===== src/rtl/tt_dpll_pkg.sv =====
// Shared types and default constants for the DPLL acquisition/lock sequencer.
package tt_dpll_pkg;

    localparam int unsigned STATE_W          = 3;
    localparam int unsigned CNT_W_DEF        = 8;
    localparam int unsigned CLEAR_CYCLES_DEF = 4;
    localparam int unsigned COARSE_CNT_DEF   = 16;
    localparam int unsigned LOCK_CNT_DEF     = 64;
    localparam int unsigned UNLOCK_CNT_DEF   = 4;
    localparam int unsigned ACQ_TIMEOUT_DEF  = 200;
    localparam int unsigned RETRY_W_DEF      = 4;

    localparam logic [1:0] GAIN_OFF    = 2'b00;
    localparam logic [1:0] GAIN_COARSE = 2'b10;
    localparam logic [1:0] GAIN_FINE   = 2'b01;

    typedef enum logic [STATE_W-1:0] {
        ST_IDLE    = 3'd0,
        ST_CLEAR   = 3'd1,
        ST_ACQUIRE = 3'd2,
        ST_TRACK   = 3'd3,
        ST_LOCKED  = 3'd4
    } state_t;

endpackage


===== src/rtl/tt_sat_counter.sv =====
// Saturating up-counter with synchronous clear and a scan-shift mode.
// Scan shifts bit 0 toward the MSB; the MSB feeds the next chain element.
module tt_sat_counter #(
    parameter int unsigned W = 8
) (
    input  logic         clk,
    input  logic         rst_n,
    input  logic         scan_en,
    input  logic         scan_in,
    input  logic         clr,
    input  logic         inc,
    output logic [W-1:0] cnt,
    output logic         scan_out
);

    localparam logic [W-1:0] CNT_MAX = '1;

    // Counter register: scan shift overrides clear, clear overrides increment.
    always_ff @(posedge clk or negedge rst_n) begin
        if (!rst_n) begin
            cnt <= '0;
        end else if (scan_en) begin
            cnt <= {cnt[W-2:0], scan_in};
        end else if (clr) begin
            cnt <= '0;
        end else if (inc && (cnt != CNT_MAX)) begin
            cnt <= cnt + W'(1);
        end
    end

    assign scan_out = cnt[W-1];

endmodule


===== src/rtl/tt_dpll_lock_ctrl.sv =====
// DPLL acquisition and lock sequencer: clear, coarse acquire, fine track,
// locked, with loss-of-lock detection, timeout retry and a scan chain.
module tt_dpll_lock_ctrl
    import tt_dpll_pkg::*;
#(
    parameter int unsigned CNT_W        = CNT_W_DEF,
    parameter int unsigned CLEAR_CYCLES = CLEAR_CYCLES_DEF,
    parameter int unsigned COARSE_CNT   = COARSE_CNT_DEF,
    parameter int unsigned LOCK_CNT     = LOCK_CNT_DEF,
    parameter int unsigned UNLOCK_CNT   = UNLOCK_CNT_DEF,
    parameter int unsigned ACQ_TIMEOUT  = ACQ_TIMEOUT_DEF,
    parameter int unsigned RETRY_W      = RETRY_W_DEF
) (
    input  logic               o_clk_gen,
    input  logic               i_rst_n,
    input  logic               i_enable,
    input  logic               i_up,
    input  logic               i_down,
    output logic               o_lpf_clear,
    output logic               o_lpf_hold,
    output logic [1:0]         o_gain_sel,
    output logic               o_locked,
    output logic               o_lost_lock,
    output logic [RETRY_W-1:0] o_retry_cnt,
    output logic [2:0]         o_state,
    input  logic               i_scan_en,
    input  logic               i_scan_in,
    output logic               o_scan_out
);

    state_t             state;
    state_t             next_state;
    logic               activity;
    logic               state_chg;
    logic               retry_inc;
    logic               timeout;
    logic               coarse_hit;
    logic               lock_hit;
    logic               unlock_hit;
    logic [CNT_W-1:0]   quiet_cnt;
    logic [CNT_W-1:0]   act_cnt;
    logic [CNT_W-1:0]   timer;
    logic               quiet_so;
    logic               act_so;
    logic               timer_so;
    logic [RETRY_W-1:0] retry_cnt;
    logic               lost_lock;

    assign activity   = i_up | i_down;
    assign timeout    = (timer == CNT_W'(ACQ_TIMEOUT - 1));
    assign coarse_hit = (quiet_cnt == CNT_W'(COARSE_CNT - 1)) && !activity;
    assign lock_hit   = (quiet_cnt == CNT_W'(LOCK_CNT - 1)) && !activity;
    assign unlock_hit = (act_cnt == CNT_W'(UNLOCK_CNT - 1)) && activity;
    assign state_chg  = (next_state != state);

    // Next-state logic; priority is enable, then timeout, then advance, then unlock.
    always_comb begin
        next_state = state;
        retry_inc  = 1'b0;
        if (!i_enable) begin
            next_state = ST_IDLE;
        end else begin
            case (state)
                ST_IDLE:    next_state = ST_CLEAR;
                ST_CLEAR: begin
                    if (timer == CNT_W'(CLEAR_CYCLES - 1)) next_state = ST_ACQUIRE;
                end
                ST_ACQUIRE: begin
                    if (timeout) begin
                        next_state = ST_CLEAR;
                        retry_inc  = 1'b1;
                    end else if (coarse_hit) begin
                        next_state = ST_TRACK;
                    end
                end
                ST_TRACK: begin
                    if (timeout) begin
                        next_state = ST_CLEAR;
                        retry_inc  = 1'b1;
                    end else if (lock_hit) begin
                        next_state = ST_LOCKED;
                    end else if (unlock_hit) begin
                        next_state = ST_ACQUIRE;
                    end
                end
                ST_LOCKED: begin
                    if (unlock_hit) next_state = ST_ACQUIRE;
                end
                default:    next_state = ST_IDLE;
            endcase
        end
    end

    // State register; scan shifts state[0] -> state[2].
    always_ff @(posedge o_clk_gen or negedge i_rst_n) begin
        if (!i_rst_n) begin
            state <= ST_IDLE;
        end else if (i_scan_en) begin
            state <= state_t'({state[1:0], i_scan_in});
        end else begin
            state <= next_state;
        end
    end

    tt_sat_counter #(.W(CNT_W)) u_quiet_cnt (
        .clk      (o_clk_gen),
        .rst_n    (i_rst_n),
        .scan_en  (i_scan_en),
        .scan_in  (state[2]),
        .clr      (activity | state_chg | !i_enable),
        .inc      (!activity),
        .cnt      (quiet_cnt),
        .scan_out (quiet_so)
    );

    tt_sat_counter #(.W(CNT_W)) u_act_cnt (
        .clk      (o_clk_gen),
        .rst_n    (i_rst_n),
        .scan_en  (i_scan_en),
        .scan_in  (quiet_so),
        .clr      (!activity | state_chg | !i_enable),
        .inc      (activity),
        .cnt      (act_cnt),
        .scan_out (act_so)
    );

    // Phase timer keeps running across ACQUIRE->TRACK so the timeout spans both.
    tt_sat_counter #(.W(CNT_W)) u_timer (
        .clk      (o_clk_gen),
        .rst_n    (i_rst_n),
        .scan_en  (i_scan_en),
        .scan_in  (act_so),
        .clr      ((state_chg && !((state == ST_ACQUIRE) && (next_state == ST_TRACK)))
                   | !i_enable),
        .inc      (1'b1),
        .cnt      (timer),
        .scan_out (timer_so)
    );

    // Retry counter and registered loss-of-lock pulse, tail of the scan chain.
    always_ff @(posedge o_clk_gen or negedge i_rst_n) begin
        if (!i_rst_n) begin
            retry_cnt <= '0;
            lost_lock <= 1'b0;
        end else if (i_scan_en) begin
            retry_cnt <= {retry_cnt[RETRY_W-2:0], timer_so};
            lost_lock <= retry_cnt[RETRY_W-1];
        end else begin
            if (retry_inc && (retry_cnt != '1)) retry_cnt <= retry_cnt + RETRY_W'(1);
            lost_lock <= (state == ST_LOCKED) && (next_state == ST_ACQUIRE);
        end
    end

    // Loop-filter controls decoded from the current state.
    always_comb begin
        o_lpf_clear = 1'b0;
        o_lpf_hold  = 1'b0;
        o_gain_sel  = GAIN_OFF;
        o_locked    = 1'b0;
        case (state)
            ST_IDLE:    o_lpf_hold  = 1'b1;
            ST_CLEAR:   o_lpf_clear = 1'b1;
            ST_ACQUIRE: o_gain_sel  = GAIN_COARSE;
            ST_TRACK:   o_gain_sel  = GAIN_FINE;
            ST_LOCKED: begin
                o_gain_sel = GAIN_FINE;
                o_locked   = 1'b1;
            end
            default:    o_gain_sel  = GAIN_OFF;
        endcase
    end

    assign o_lost_lock = lost_lock;
    assign o_retry_cnt = retry_cnt;
    assign o_state     = state;
    assign o_scan_out  = lost_lock;

endmodule

===== config.mk =====
export PLATFORM = asap7
export DESIGN_NAME = tt_dpll_lock_ctrl
export DESIGN_NICKNAME = d
export VERILOG_FILES = /design/src/rtl/tt_dpll_pkg.sv /design/src/rtl/tt_sat_counter.sv /design/src/rtl/tt_dpll_lock_ctrl.sv
export SDC_FILE = /design/constraint.sdc
export NUM_CORES = 1
export LEC_CHECK = 0
export BUFFER_PORTS_ARGS = -buffer_cell BUFx4_ASAP7_75t_R
export CORE_UTILIZATION = 40
export CORNER = BC
export CTS_CLUSTER_SIZE = 12
export DETAILED_ROUTE_END_ITERATION = 16
export HOLD_SLACK_MARGIN = 8.0
export MAX_ROUTING_LAYER = M5
export SKIP_LAST_GASP = 1
export SLEW_MARGIN = 20
export SYNTH_ARGS = -nofsm -noshare
export SYNTH_HDL_FRONTEND = slang
export SYNTH_SLANG_ARGS = --single-unit

===== constraint.sdc =====
# times in ps, capacitances in fF
create_clock -name o_clk_gen -period 370 [get_ports o_clk_gen]
set_input_delay 37 -clock o_clk_gen [delete_from_list [all_inputs] [get_ports o_clk_gen]]
set_output_delay 37 -clock o_clk_gen [all_outputs]
set_load 0.5 [all_outputs]

==> results of run 1 <==
final cells by class:
| class | instances | area (µm²) |
|---|---|---|
| clock buffer | 7 | 0.6707 |
| fill | 470 | 42.65 |
| inverter | 37 | 1.648 |
| multi-input combinational | 178 | 19.26 |
| sequential | 32 | 12.13 |
| tap | 66 | 1.925 |
| tie | 32 | 1.400 |
| timing repair buffer | 21 | 2.114 |
metrics by stage:
stage / hold WS, ps / power, mW / instances
finish: 15.62 / 0.2352 / 373
CTS: 8.757 / 0.2365 / 372
detailed placement: 40.82 / 0.1521 / 365
global route: 13.68 / 0.2435 / 373
global placement: 41.03 / 0.1521 / 365
floorplan: 20.10 / 0.1403 / 294
layer usage:
metal / track usage [%] / up-vias / share of wire [%]
M7: - / - / 0
M6: - / 0 / 0
M5: 1.408 / 0 / 1.7
M4: 1.679 / 15 / 7.4
M3: 14.11 / 122 / 50
M2: 16.78 / 1515 / 41
M1: - / 1007 / -
Yosys cell counts (all sizes together):
master / count
AO221: 2
DFFASRHQN: 32
NAND3: 1
INV: 37
OAI22: 3
AND2: 14
AO22: 21
NOR3: 1
AO32: 6
OR5: 5
AND5: 4
AO222: 1
OR2: 6
OR3: 15
AOI21: 4
AND3: 13
NAND2: 11
AO21: 19
TIEHI: 1
OR4: 7
BUF: 15
AOI211: 1
OA21: 6
OAI21: 7
AND4: 9
NOR2: 10
XNOR2: 5
AO31: 2
OA211: 5
state kept, by name, summed over array words and instances, names as in the netlist:
register and count:
o_lost_lock 1, u_timer.cnt 8, u_quiet_cnt.cnt 8, u_act_cnt.cnt 8, o_state 3, o_retry_cnt 4
critical path: cells and delay by family (launching register included):
kind / cells / cell delay (ps)
AND/OR/NAND/NOR: 5 / 174
AO/OA/AOI/OAI: 2 / 50
flip-flops: 1 / 60
kinds of logic (layout without fill, tap and decap cells):
logic type                Yosys count  in the layout  share of synthesized area, %
and+or+nand+nor                    96             96                         26.84
AOI/OAI and AO/OA                  77             77                         27.01
buffers and inverters              52             65                         8.294
DFF                                32             32                         35.39
xor gates and xnor gates            5              5                         2.339
other                               1             32                        0.1276
what timing repair did:
item,4_1_cts,5_1_grt
hold buffers,0,1
resized for setup,0,0
endpoints found under the hold margin,0,4
setup buffers,0,0
how the worst max path moves through the flow:
stage	start	endpoint	slack, ps	cells after the start
6_report	u_quiet_cnt.cnt[0]	u_act_cnt.cnt[7]	69	7
5_1_grt	u_quiet_cnt.cnt[0]	u_act_cnt.cnt[5]	61	7
4_1_cts	u_quiet_cnt.cnt[0]	u_act_cnt.cnt[7]	71	7
3_5_place_dp	u_quiet_cnt.cnt[0]	u_quiet_cnt.cnt[6]	76	7
3_3_place_gp	u_quiet_cnt.cnt[0]	u_act_cnt.cnt[5]	78	7
2_1_floorplan	u_quiet_cnt.cnt[0]	u_quiet_cnt.cnt[6]	93	8
power groups by stage:
stage | clock network, mW | logic [mW] | registers [mW]
after floorplan | 0 | 0.0528 | 0.0876
after global placement | 0 | 0.0602 | 0.0919
after detailed placement | 0 | 0.0602 | 0.0919
after CTS | 0.0867 | 0.0605 | 0.0893
after global routing | 0.0901 | 0.0634 | 0.0899
final | 0.0854 | 0.0604 | 0.0894
==> reports/metrics.sh, run 1 <==
POWER.LEAKAGE_nW=20.11
TIMING_HOLD_VIOLATIONS_FINAL=0
DRT_DRC_VIOLATIONS_LEFT=0
NUMCLOCKSINKS=32
LAYOUT.CELLS.MOST_COMMON_LIST='INVx1, DFFASRHQNx1, TIEHIx1'
GLOBALROUTETOTALUTIL_PCT=9.125
DIE_X_UM=11.26
SYNTH.TOP_CELLS.BY_AREA='DFFASRHQNx1, AO22x1, INVx1, AO21x1, AND2x2'
TOTAL_CORE_AREA_UM2=81.79
P_SEQ_SHARE_PCT=38.0
CTS-HTREE-LEVELS=2
WL_PER_CELL_UM=1.871
POST-SYNTH-TOP-AREA-CELL='DFFASRHQNx1'
WORST_IR_DROP_VDD_V=0.001973
SHARE_CLK_OF_TOTAL_POWER_PCT=36.3
WL_M2_UM=287
HOLD_CLASS='input port to flip-flop'
COMBPWRFRAC_PCT=25.7
P_INT_mW=0.1485
REQUIRED_PS=396
SETUP_VIOL=0
PLACEMENT.SETUP.WORST_SLACK_PS=76.23
WORSTPATHMAXFANOUT=10
M4ROUTEDLENGTH_UM=52
FIN_UTIL_PCT=47.86
PORTBUFFERS=20
ANT_NETS=0
ROUTED_VIA_DENSITY=7.129
CP_SLOWEST_STAGE_DELAY_PS=60
END_OF_THE_WORST_REGISTER_TO_REGISTER_PATH='u_act_cnt.cnt[7]'
MAX-CAP-VIOLATIONS=0
HP-START='i_scan_in'
SYN-INSTANCE-COUNT=263
ROUTED-VIA-COUNT=2659
CLK_LATENCY_PS=38
HOLDPATHEND='o_state[0]'
STANDARD_CELL_ROW_COUNT=33
TRITONCTS_CLOCK_TREE='built'
GLOBALROUTEOVERFLOWTOTAL=0
NUM-NETS-FINAL=314
MAX_FREQ_MHz=3327
CTSROOTBUFFERMASTER='BUFx2'
FIRSTDRTPASSITERS=3
WORST_R2R_STARTPOINT='u_quiet_cnt.cnt[0]'
YS_FF_LATCH=32
ENDPOINT_KIND='flip-flop'
PLACE.GP.CONGESTION=0.6118
GRT_PASS1_VIAS=2448
SYNTHESIS.AREA_PER_INSTANCE_UM2=0.1303
SYNTH_WARNINGS=1
RUN_STATUS='completed'
POSTLAYOUTSETUPSLACKWORST_PS=69.40
FRACTION_OF_FINAL_LAYOUT_CELLS_SIZED_BEYOND_DRIVE_STRENGTH_1_PCT=26.71
SLEW_HEADROOM_PCT=70.97
TOTAL_WIRE_LENGTH_UM=698
CTS_CLK_PIN_SLEW_WORST_PATHS_PS=24
TIMING.CRITICAL_PATH.SLOWEST_STAGE_CELL='DFFASRHQNx1'
LARGEST_NET_DEGREE_AT_THE_START_OF_GLOBAL_ROUTING=45
PWR_DENSITY_CELL_mW_PER_MM2=6009
DIE_HEIGHT_UM=11.26
SYN2LAYOUT_AREA_GROWTH_PCT=14.21
LEADING_CELL_TYPE_IN_THE_LAYOUT_FILL_AND_TAPS_EXCLUDED='INVx1'
HPWLAFTERDP_UM=503.6
FINAL_AREA_UM2=39.15
FF2FF_SETUP_SLACK_PS=69
HOLD_PATH_DEPTH=2
ROUTE.M3.WL_UM=346
TIMING.CRITICAL_PATH.FROM_TYPE='flip-flop'
YOSYSSEQAREASHARE_PCT=35.39
TIMING.REG2REG.WORST_PATH_DEPTH=7
CLOCK_TREE.BUFFER_DEPTH=2
DIODES=0
TNS_PS=0
CTS-BUFFERS-INSERTED=5
POST_DP_CELL_AREA_UM2=38.40
FIRST_PASS_GRT_WIRE_LENGTH_UM=1146
TIMING.SETUP.CRITICAL_PATH_CLASS='flip-flop to flip-flop'
MAXSLEWVIOLCOUNT=0
DESIGN.DIE.AREA_UM2=126.7
FINAL.PERIOD_UTILIZATION_PCT=81.24
YOSYS.AREA.TOP_TYPE_SHARE_PCT=35.39
FINCLKSKEW_PS=4.336
ARRIVAL_PS=326
SYNTH.DISTINCT_CELLS=38
WORSTPATHCELLLIST='OR5x1 -> OR4x2 -> AO32x1 -> NAND2x1 -> AND3x1 -> AND4x1 -> AO22x1'
NETSWITCHINGPOWER_mW=0.08676
SWSHARE_PCT=36.88
INITIAL_UTILIZATION_PCT=41.91
DRT_ITER0_DRC=92
TIMING.FINAL.CRIT_PERIOD_PS=300.6
IOPINCOUNT=21
WORST_MAX_SLEW_PIN_SLEW_PS=92.91
SYNTH.CELL_AREA_UM2=34.28
SETUP_REPAIR_AFTER_GLOBAL_ROUTING_MISSED_ITS_MARGIN='false'
No activity file was read; power rests on OpenSTA's default activity.
==> run 2: changes to the inputs <==
--- a/config.mk
+++ b/config.mk
@@ -5,6 +5,7 @@
 export SDC_FILE = /design/constraint.sdc
 export NUM_CORES = 1
 export LEC_CHECK = 0
+export ABC_AREA = 1
 export BUFFER_PORTS_ARGS = -buffer_cell BUFx4_ASAP7_75t_R
 export CORE_UTILIZATION = 40
 export CORNER = BC
==> constraint.sdc (replaced) <==
# times in ps, capacitances in fF
create_clock -name o_clk_gen -period 270 [get_ports o_clk_gen]
set_input_delay 27 -clock o_clk_gen [delete_from_list [all_inputs] [get_ports o_clk_gen]]
set_output_delay 27 -clock o_clk_gen [all_outputs]
set_load 0.5 [all_outputs]
==> reports/metrics.sh, run 2 <==
POSTLAYOUTSETUPSLACKWORST_PS=10.84
P_SEQ_SHARE_PCT=29.8
TIMING_HOLD_VIOLATIONS_FINAL=0
WORST_IR_DROP_VDD_V=0.002894
SYNTH.CELL_AREA_UM2=40.14
YS_FF_LATCH=32
WORSTPATHMAXFANOUT=6
GLOBALROUTEOVERFLOWTOTAL=0
CLK_LATENCY_PS=39
WL_PER_CELL_UM=1.558
POST_DP_CELL_AREA_UM2=46.23
PORTBUFFERS=20
PLACEMENT.SETUP.WORST_SLACK_PS=7.285
ROUTED-VIA-COUNT=2850
NUMCLOCKSINKS=32
ANT_NETS=0
DRT_ITER0_DRC=43
NUM-NETS-FINAL=416
PWR_DENSITY_CELL_mW_PER_MM2=8976
TIMING.CRITICAL_PATH.FROM_TYPE='flip-flop'
LARGEST_NET_DEGREE_AT_THE_START_OF_GLOBAL_ROUTING=30
TIMING.CRITICAL_PATH.SLOWEST_STAGE_CELL='DFFASRHQNx1'
DIE_HEIGHT_UM=12.02
FINAL.PERIOD_UTILIZATION_PCT=95.99
CTS-BUFFERS-INSERTED=5
FIRSTDRTPASSITERS=2
CRITPATHTOPFAMILY='simple AND/OR/NAND/NOR gates'
TRITONCTS_CLOCK_TREE='built'
YS.FLOP_TYPE='DFFASRHQNx1'
TIMING.FINAL.CRIT_PERIOD_PS=259.2
FINAL-SEQ-AREA_UM2=12.13
HOLD_CLASS='input port to flip-flop'
SWSHARE_PCT=38.18
GLOBALROUTETOTALUTIL_PCT=8.509
SYNTH.DISTINCT_CELLS=31
PLACE.GP.CONGESTION=0.5577
ARRIVAL_PS=287
YOSYS.AREA.TOP_TYPE_SHARE_PCT=30.22
MAX_FREQ_MHz=3859
WORST_MAX_SLEW_PIN_SLEW_PS=84.91
FILLER_CELL_COUNT=551
FINCLKSKEW_PS=3.298
YOSYSSEQAREASHARE_PCT=30.22
CTS-HTREE-LEVELS=2
WORSTPATHCELLLIST='INVx1 -> NOR2x1 -> NAND2x1 -> NOR2x1 -> OAI22x1 -> AOI21x1 -> NOR3x1 -> NOR2x2 -> OAI21x1 -> BUFx6f -> AOI22x1 -> NAND2x1'
SYNTHESIS.AREA_PER_INSTANCE_UM2=0.1220
SYNTH.MOST_COMMON_CELL='NOR2x1'
TOTAL_CORE_AREA_UM2=97.10
DIODES=0
LAYOUT.CELLS.MOST_COMMON_LIST='NOR2x1, NAND2x1, INVx1'
SYN2LAYOUT_AREA_GROWTH_PCT=21.29
FIRST_PASS_GRT_WIRE_LENGTH_UM=1259
LARGESTREGISTERS='u_act_cnt.cnt: 8 flops, u_quiet_cnt.cnt: 8 flops, u_timer.cnt: 8 flops'
SLEW_HEADROOM_PCT=73.47
SHARE_CLK_OF_TOTAL_POWER_PCT=34.5
DIE_X_UM=12.02
INITIAL_UTILIZATION_PCT=41.34
DESIGN.DIE.AREA_UM2=144.4
MAX-CAP-VIOLATIONS=0
COMBPWRFRAC_PCT=35.7
SYNTH_WARNINGS=1
MAXSLEWVIOLCOUNT=0
MULTI_INPUT_AREA_UM2=24.17
CTS_CLK_PIN_SLEW_WORST_PATHS_PS=27
YS_TOP_CELLS_BY_COUNT='NOR2x1, NAND2x1, INVx1'
CTSROOTBUFFERMASTER='BUFx2'
IOPINCOUNT=21
SYN-INSTANCE-COUNT=329
CP_SLOWEST_STAGE_DELAY_PS=61
SYNTH.TOP_CELLS.BY_AREA='DFFASRHQNx1, NOR2x1, NAND2x1, AOI21x1, OAI21x1'
STANDARD_CELL_ROW_COUNT=36
TOTAL_WIRE_LENGTH_UM=751
SETUP_REPAIR_AFTER_GLOBAL_ROUTING_MISSED_ITS_MARGIN='false'
WORSTPATHBUFFERINVERTERCOUNT=2
ENDPOINT_KIND='flip-flop'
P_INT_mW=0.2701
HPWLAFTERDP_UM=569
ROUTED_VIA_DENSITY=5.913
NETSWITCHINGPOWER_mW=0.1668
FRACTION_OF_FINAL_LAYOUT_CELLS_SIZED_BEYOND_DRIVE_STRENGTH_1_PCT=30.24
RUN_STATUS='completed'
FINAL_AREA_UM2=48.68
TNS_PS=0
SETUP_VIOL=0
GRT_PASS1_VIAS=2676
POST-SYNTH-TOP-AREA-CELL='DFFASRHQNx1'
LEADING_CELL_TYPE_IN_THE_LAYOUT_FILL_AND_TAPS_EXCLUDED='NOR2x1'
CLOCK_TREE.BUFFER_DEPTH=2
TIMING.SETUP.CRITICAL_PATH_CLASS='flip-flop to flip-flop'
DRT_DRC_VIOLATIONS_LEFT=0
POST_SYNTH_ARST_SHARE_PCT=100.0
POWER.LEAKAGE_nW=27.96
REQUIRED_PS=298
-- run 2: changes by cell type in the layout (fill, tap and decap cells not counted), moves of 7 or more --
cell     delta
OR3x1      -13
AND4x1      -7
AO22x1     -14
BUFx3      +29
NAND2x1    +35
OAI21x1    +12
NAND2x2     +9
AOI21x1    +17
AND3x1      +7
AOI22x1     +7
NOR2x1     +39
-- run 2: worst paths after layout --
path                                  start  depth (start not counted)               end  slack (ps)
max                          u_timer.cnt[3]                         12    u_timer.cnt[6]          11
min                               i_scan_in                          3        o_state[0]          13
max reg2reg                  u_timer.cnt[3]                         12    u_timer.cnt[6]          11
min reg2reg                u_act_cnt.cnt[6]                          3  u_act_cnt.cnt[7]          54
max in group asynchronous           i_rst_n                          4    u_timer.cnt[6]         212
min in group asynchronous           i_rst_n                          3    o_retry_cnt[0]          14
-- run 2: through the flow --
stage	power [mW]	hold WS, ps	instances	utilization (%)
floorplan	0.2433	10.10	360	-
global placement	0.2802	39.22	459	47.61
detailed placement	0.2805	39.26	459	47.61
CTS	0.4308	12.40	470	48.80
global route	0.4519	11.61	482	50.14
finish	0.4370	13.13	482	50.14
-- run 2: final cells by class --
| type | count | area share [%] |
|---|---|---|
| Timing Repair Buffer | 56 | 11.05 |
| Tie cell | 32 | 2.875 |
| Multi-Input combinational cell | 231 | 49.66 |
| Tap cell | 72 | 4.313 |
| Clock buffer | 7 | 1.707 |
| Inverter | 51 | 5.271 |
| Clock inverter | 1 | 0.2096 |
| Sequential cell | 32 | 24.92 |
-- run 2: cells by family after synthesis --
group                  synth area share, %
flip-flops                           30.22
buffers and inverters                9.771
other                               0.1090
AND/OR/NAND/NOR                      36.14
XOR/XNOR                             1.998
AO/OA/AOI/OAI                        21.76
-- run 2: what timing repair did --
item                                    in CTS  in global routing
hold endpoints to repair                    32                  0
resized for setup                            0                  3
endpoints found under the setup margin       0                 22
setup buffers                                0                 12
hold buffers                                 3                  0
-- run 2: tightest hold or removal path, stage by stage --
cell and delay, ps:
BUFx4 15, AND2x2 13, AO21x1 12
-- run 2: power groups by stage --
stage          clock (mW)  combinational [mW]  sequential, mW
4_1_cts             0.153               0.147           0.132
2_1_floorplan           0               0.110           0.133
6_report            0.151               0.156           0.130
3_3_place_gp            0               0.145           0.135
5_1_grt             0.157               0.164           0.131
3_5_place_dp            0               0.145           0.135
-- run 2: routing by layer --
layer | up-vias | GRT usage [%] | wire length (µm)
M7 | - | - | 0
M4 | 14 | 1.303 | 45
M3 | 105 | 13.28 | 372
M5 | 0 | 1.627 | 15
M6 | 0 | - | 0
M1 | 1164 | - | -
M2 | 1567 | 15.52 | 318
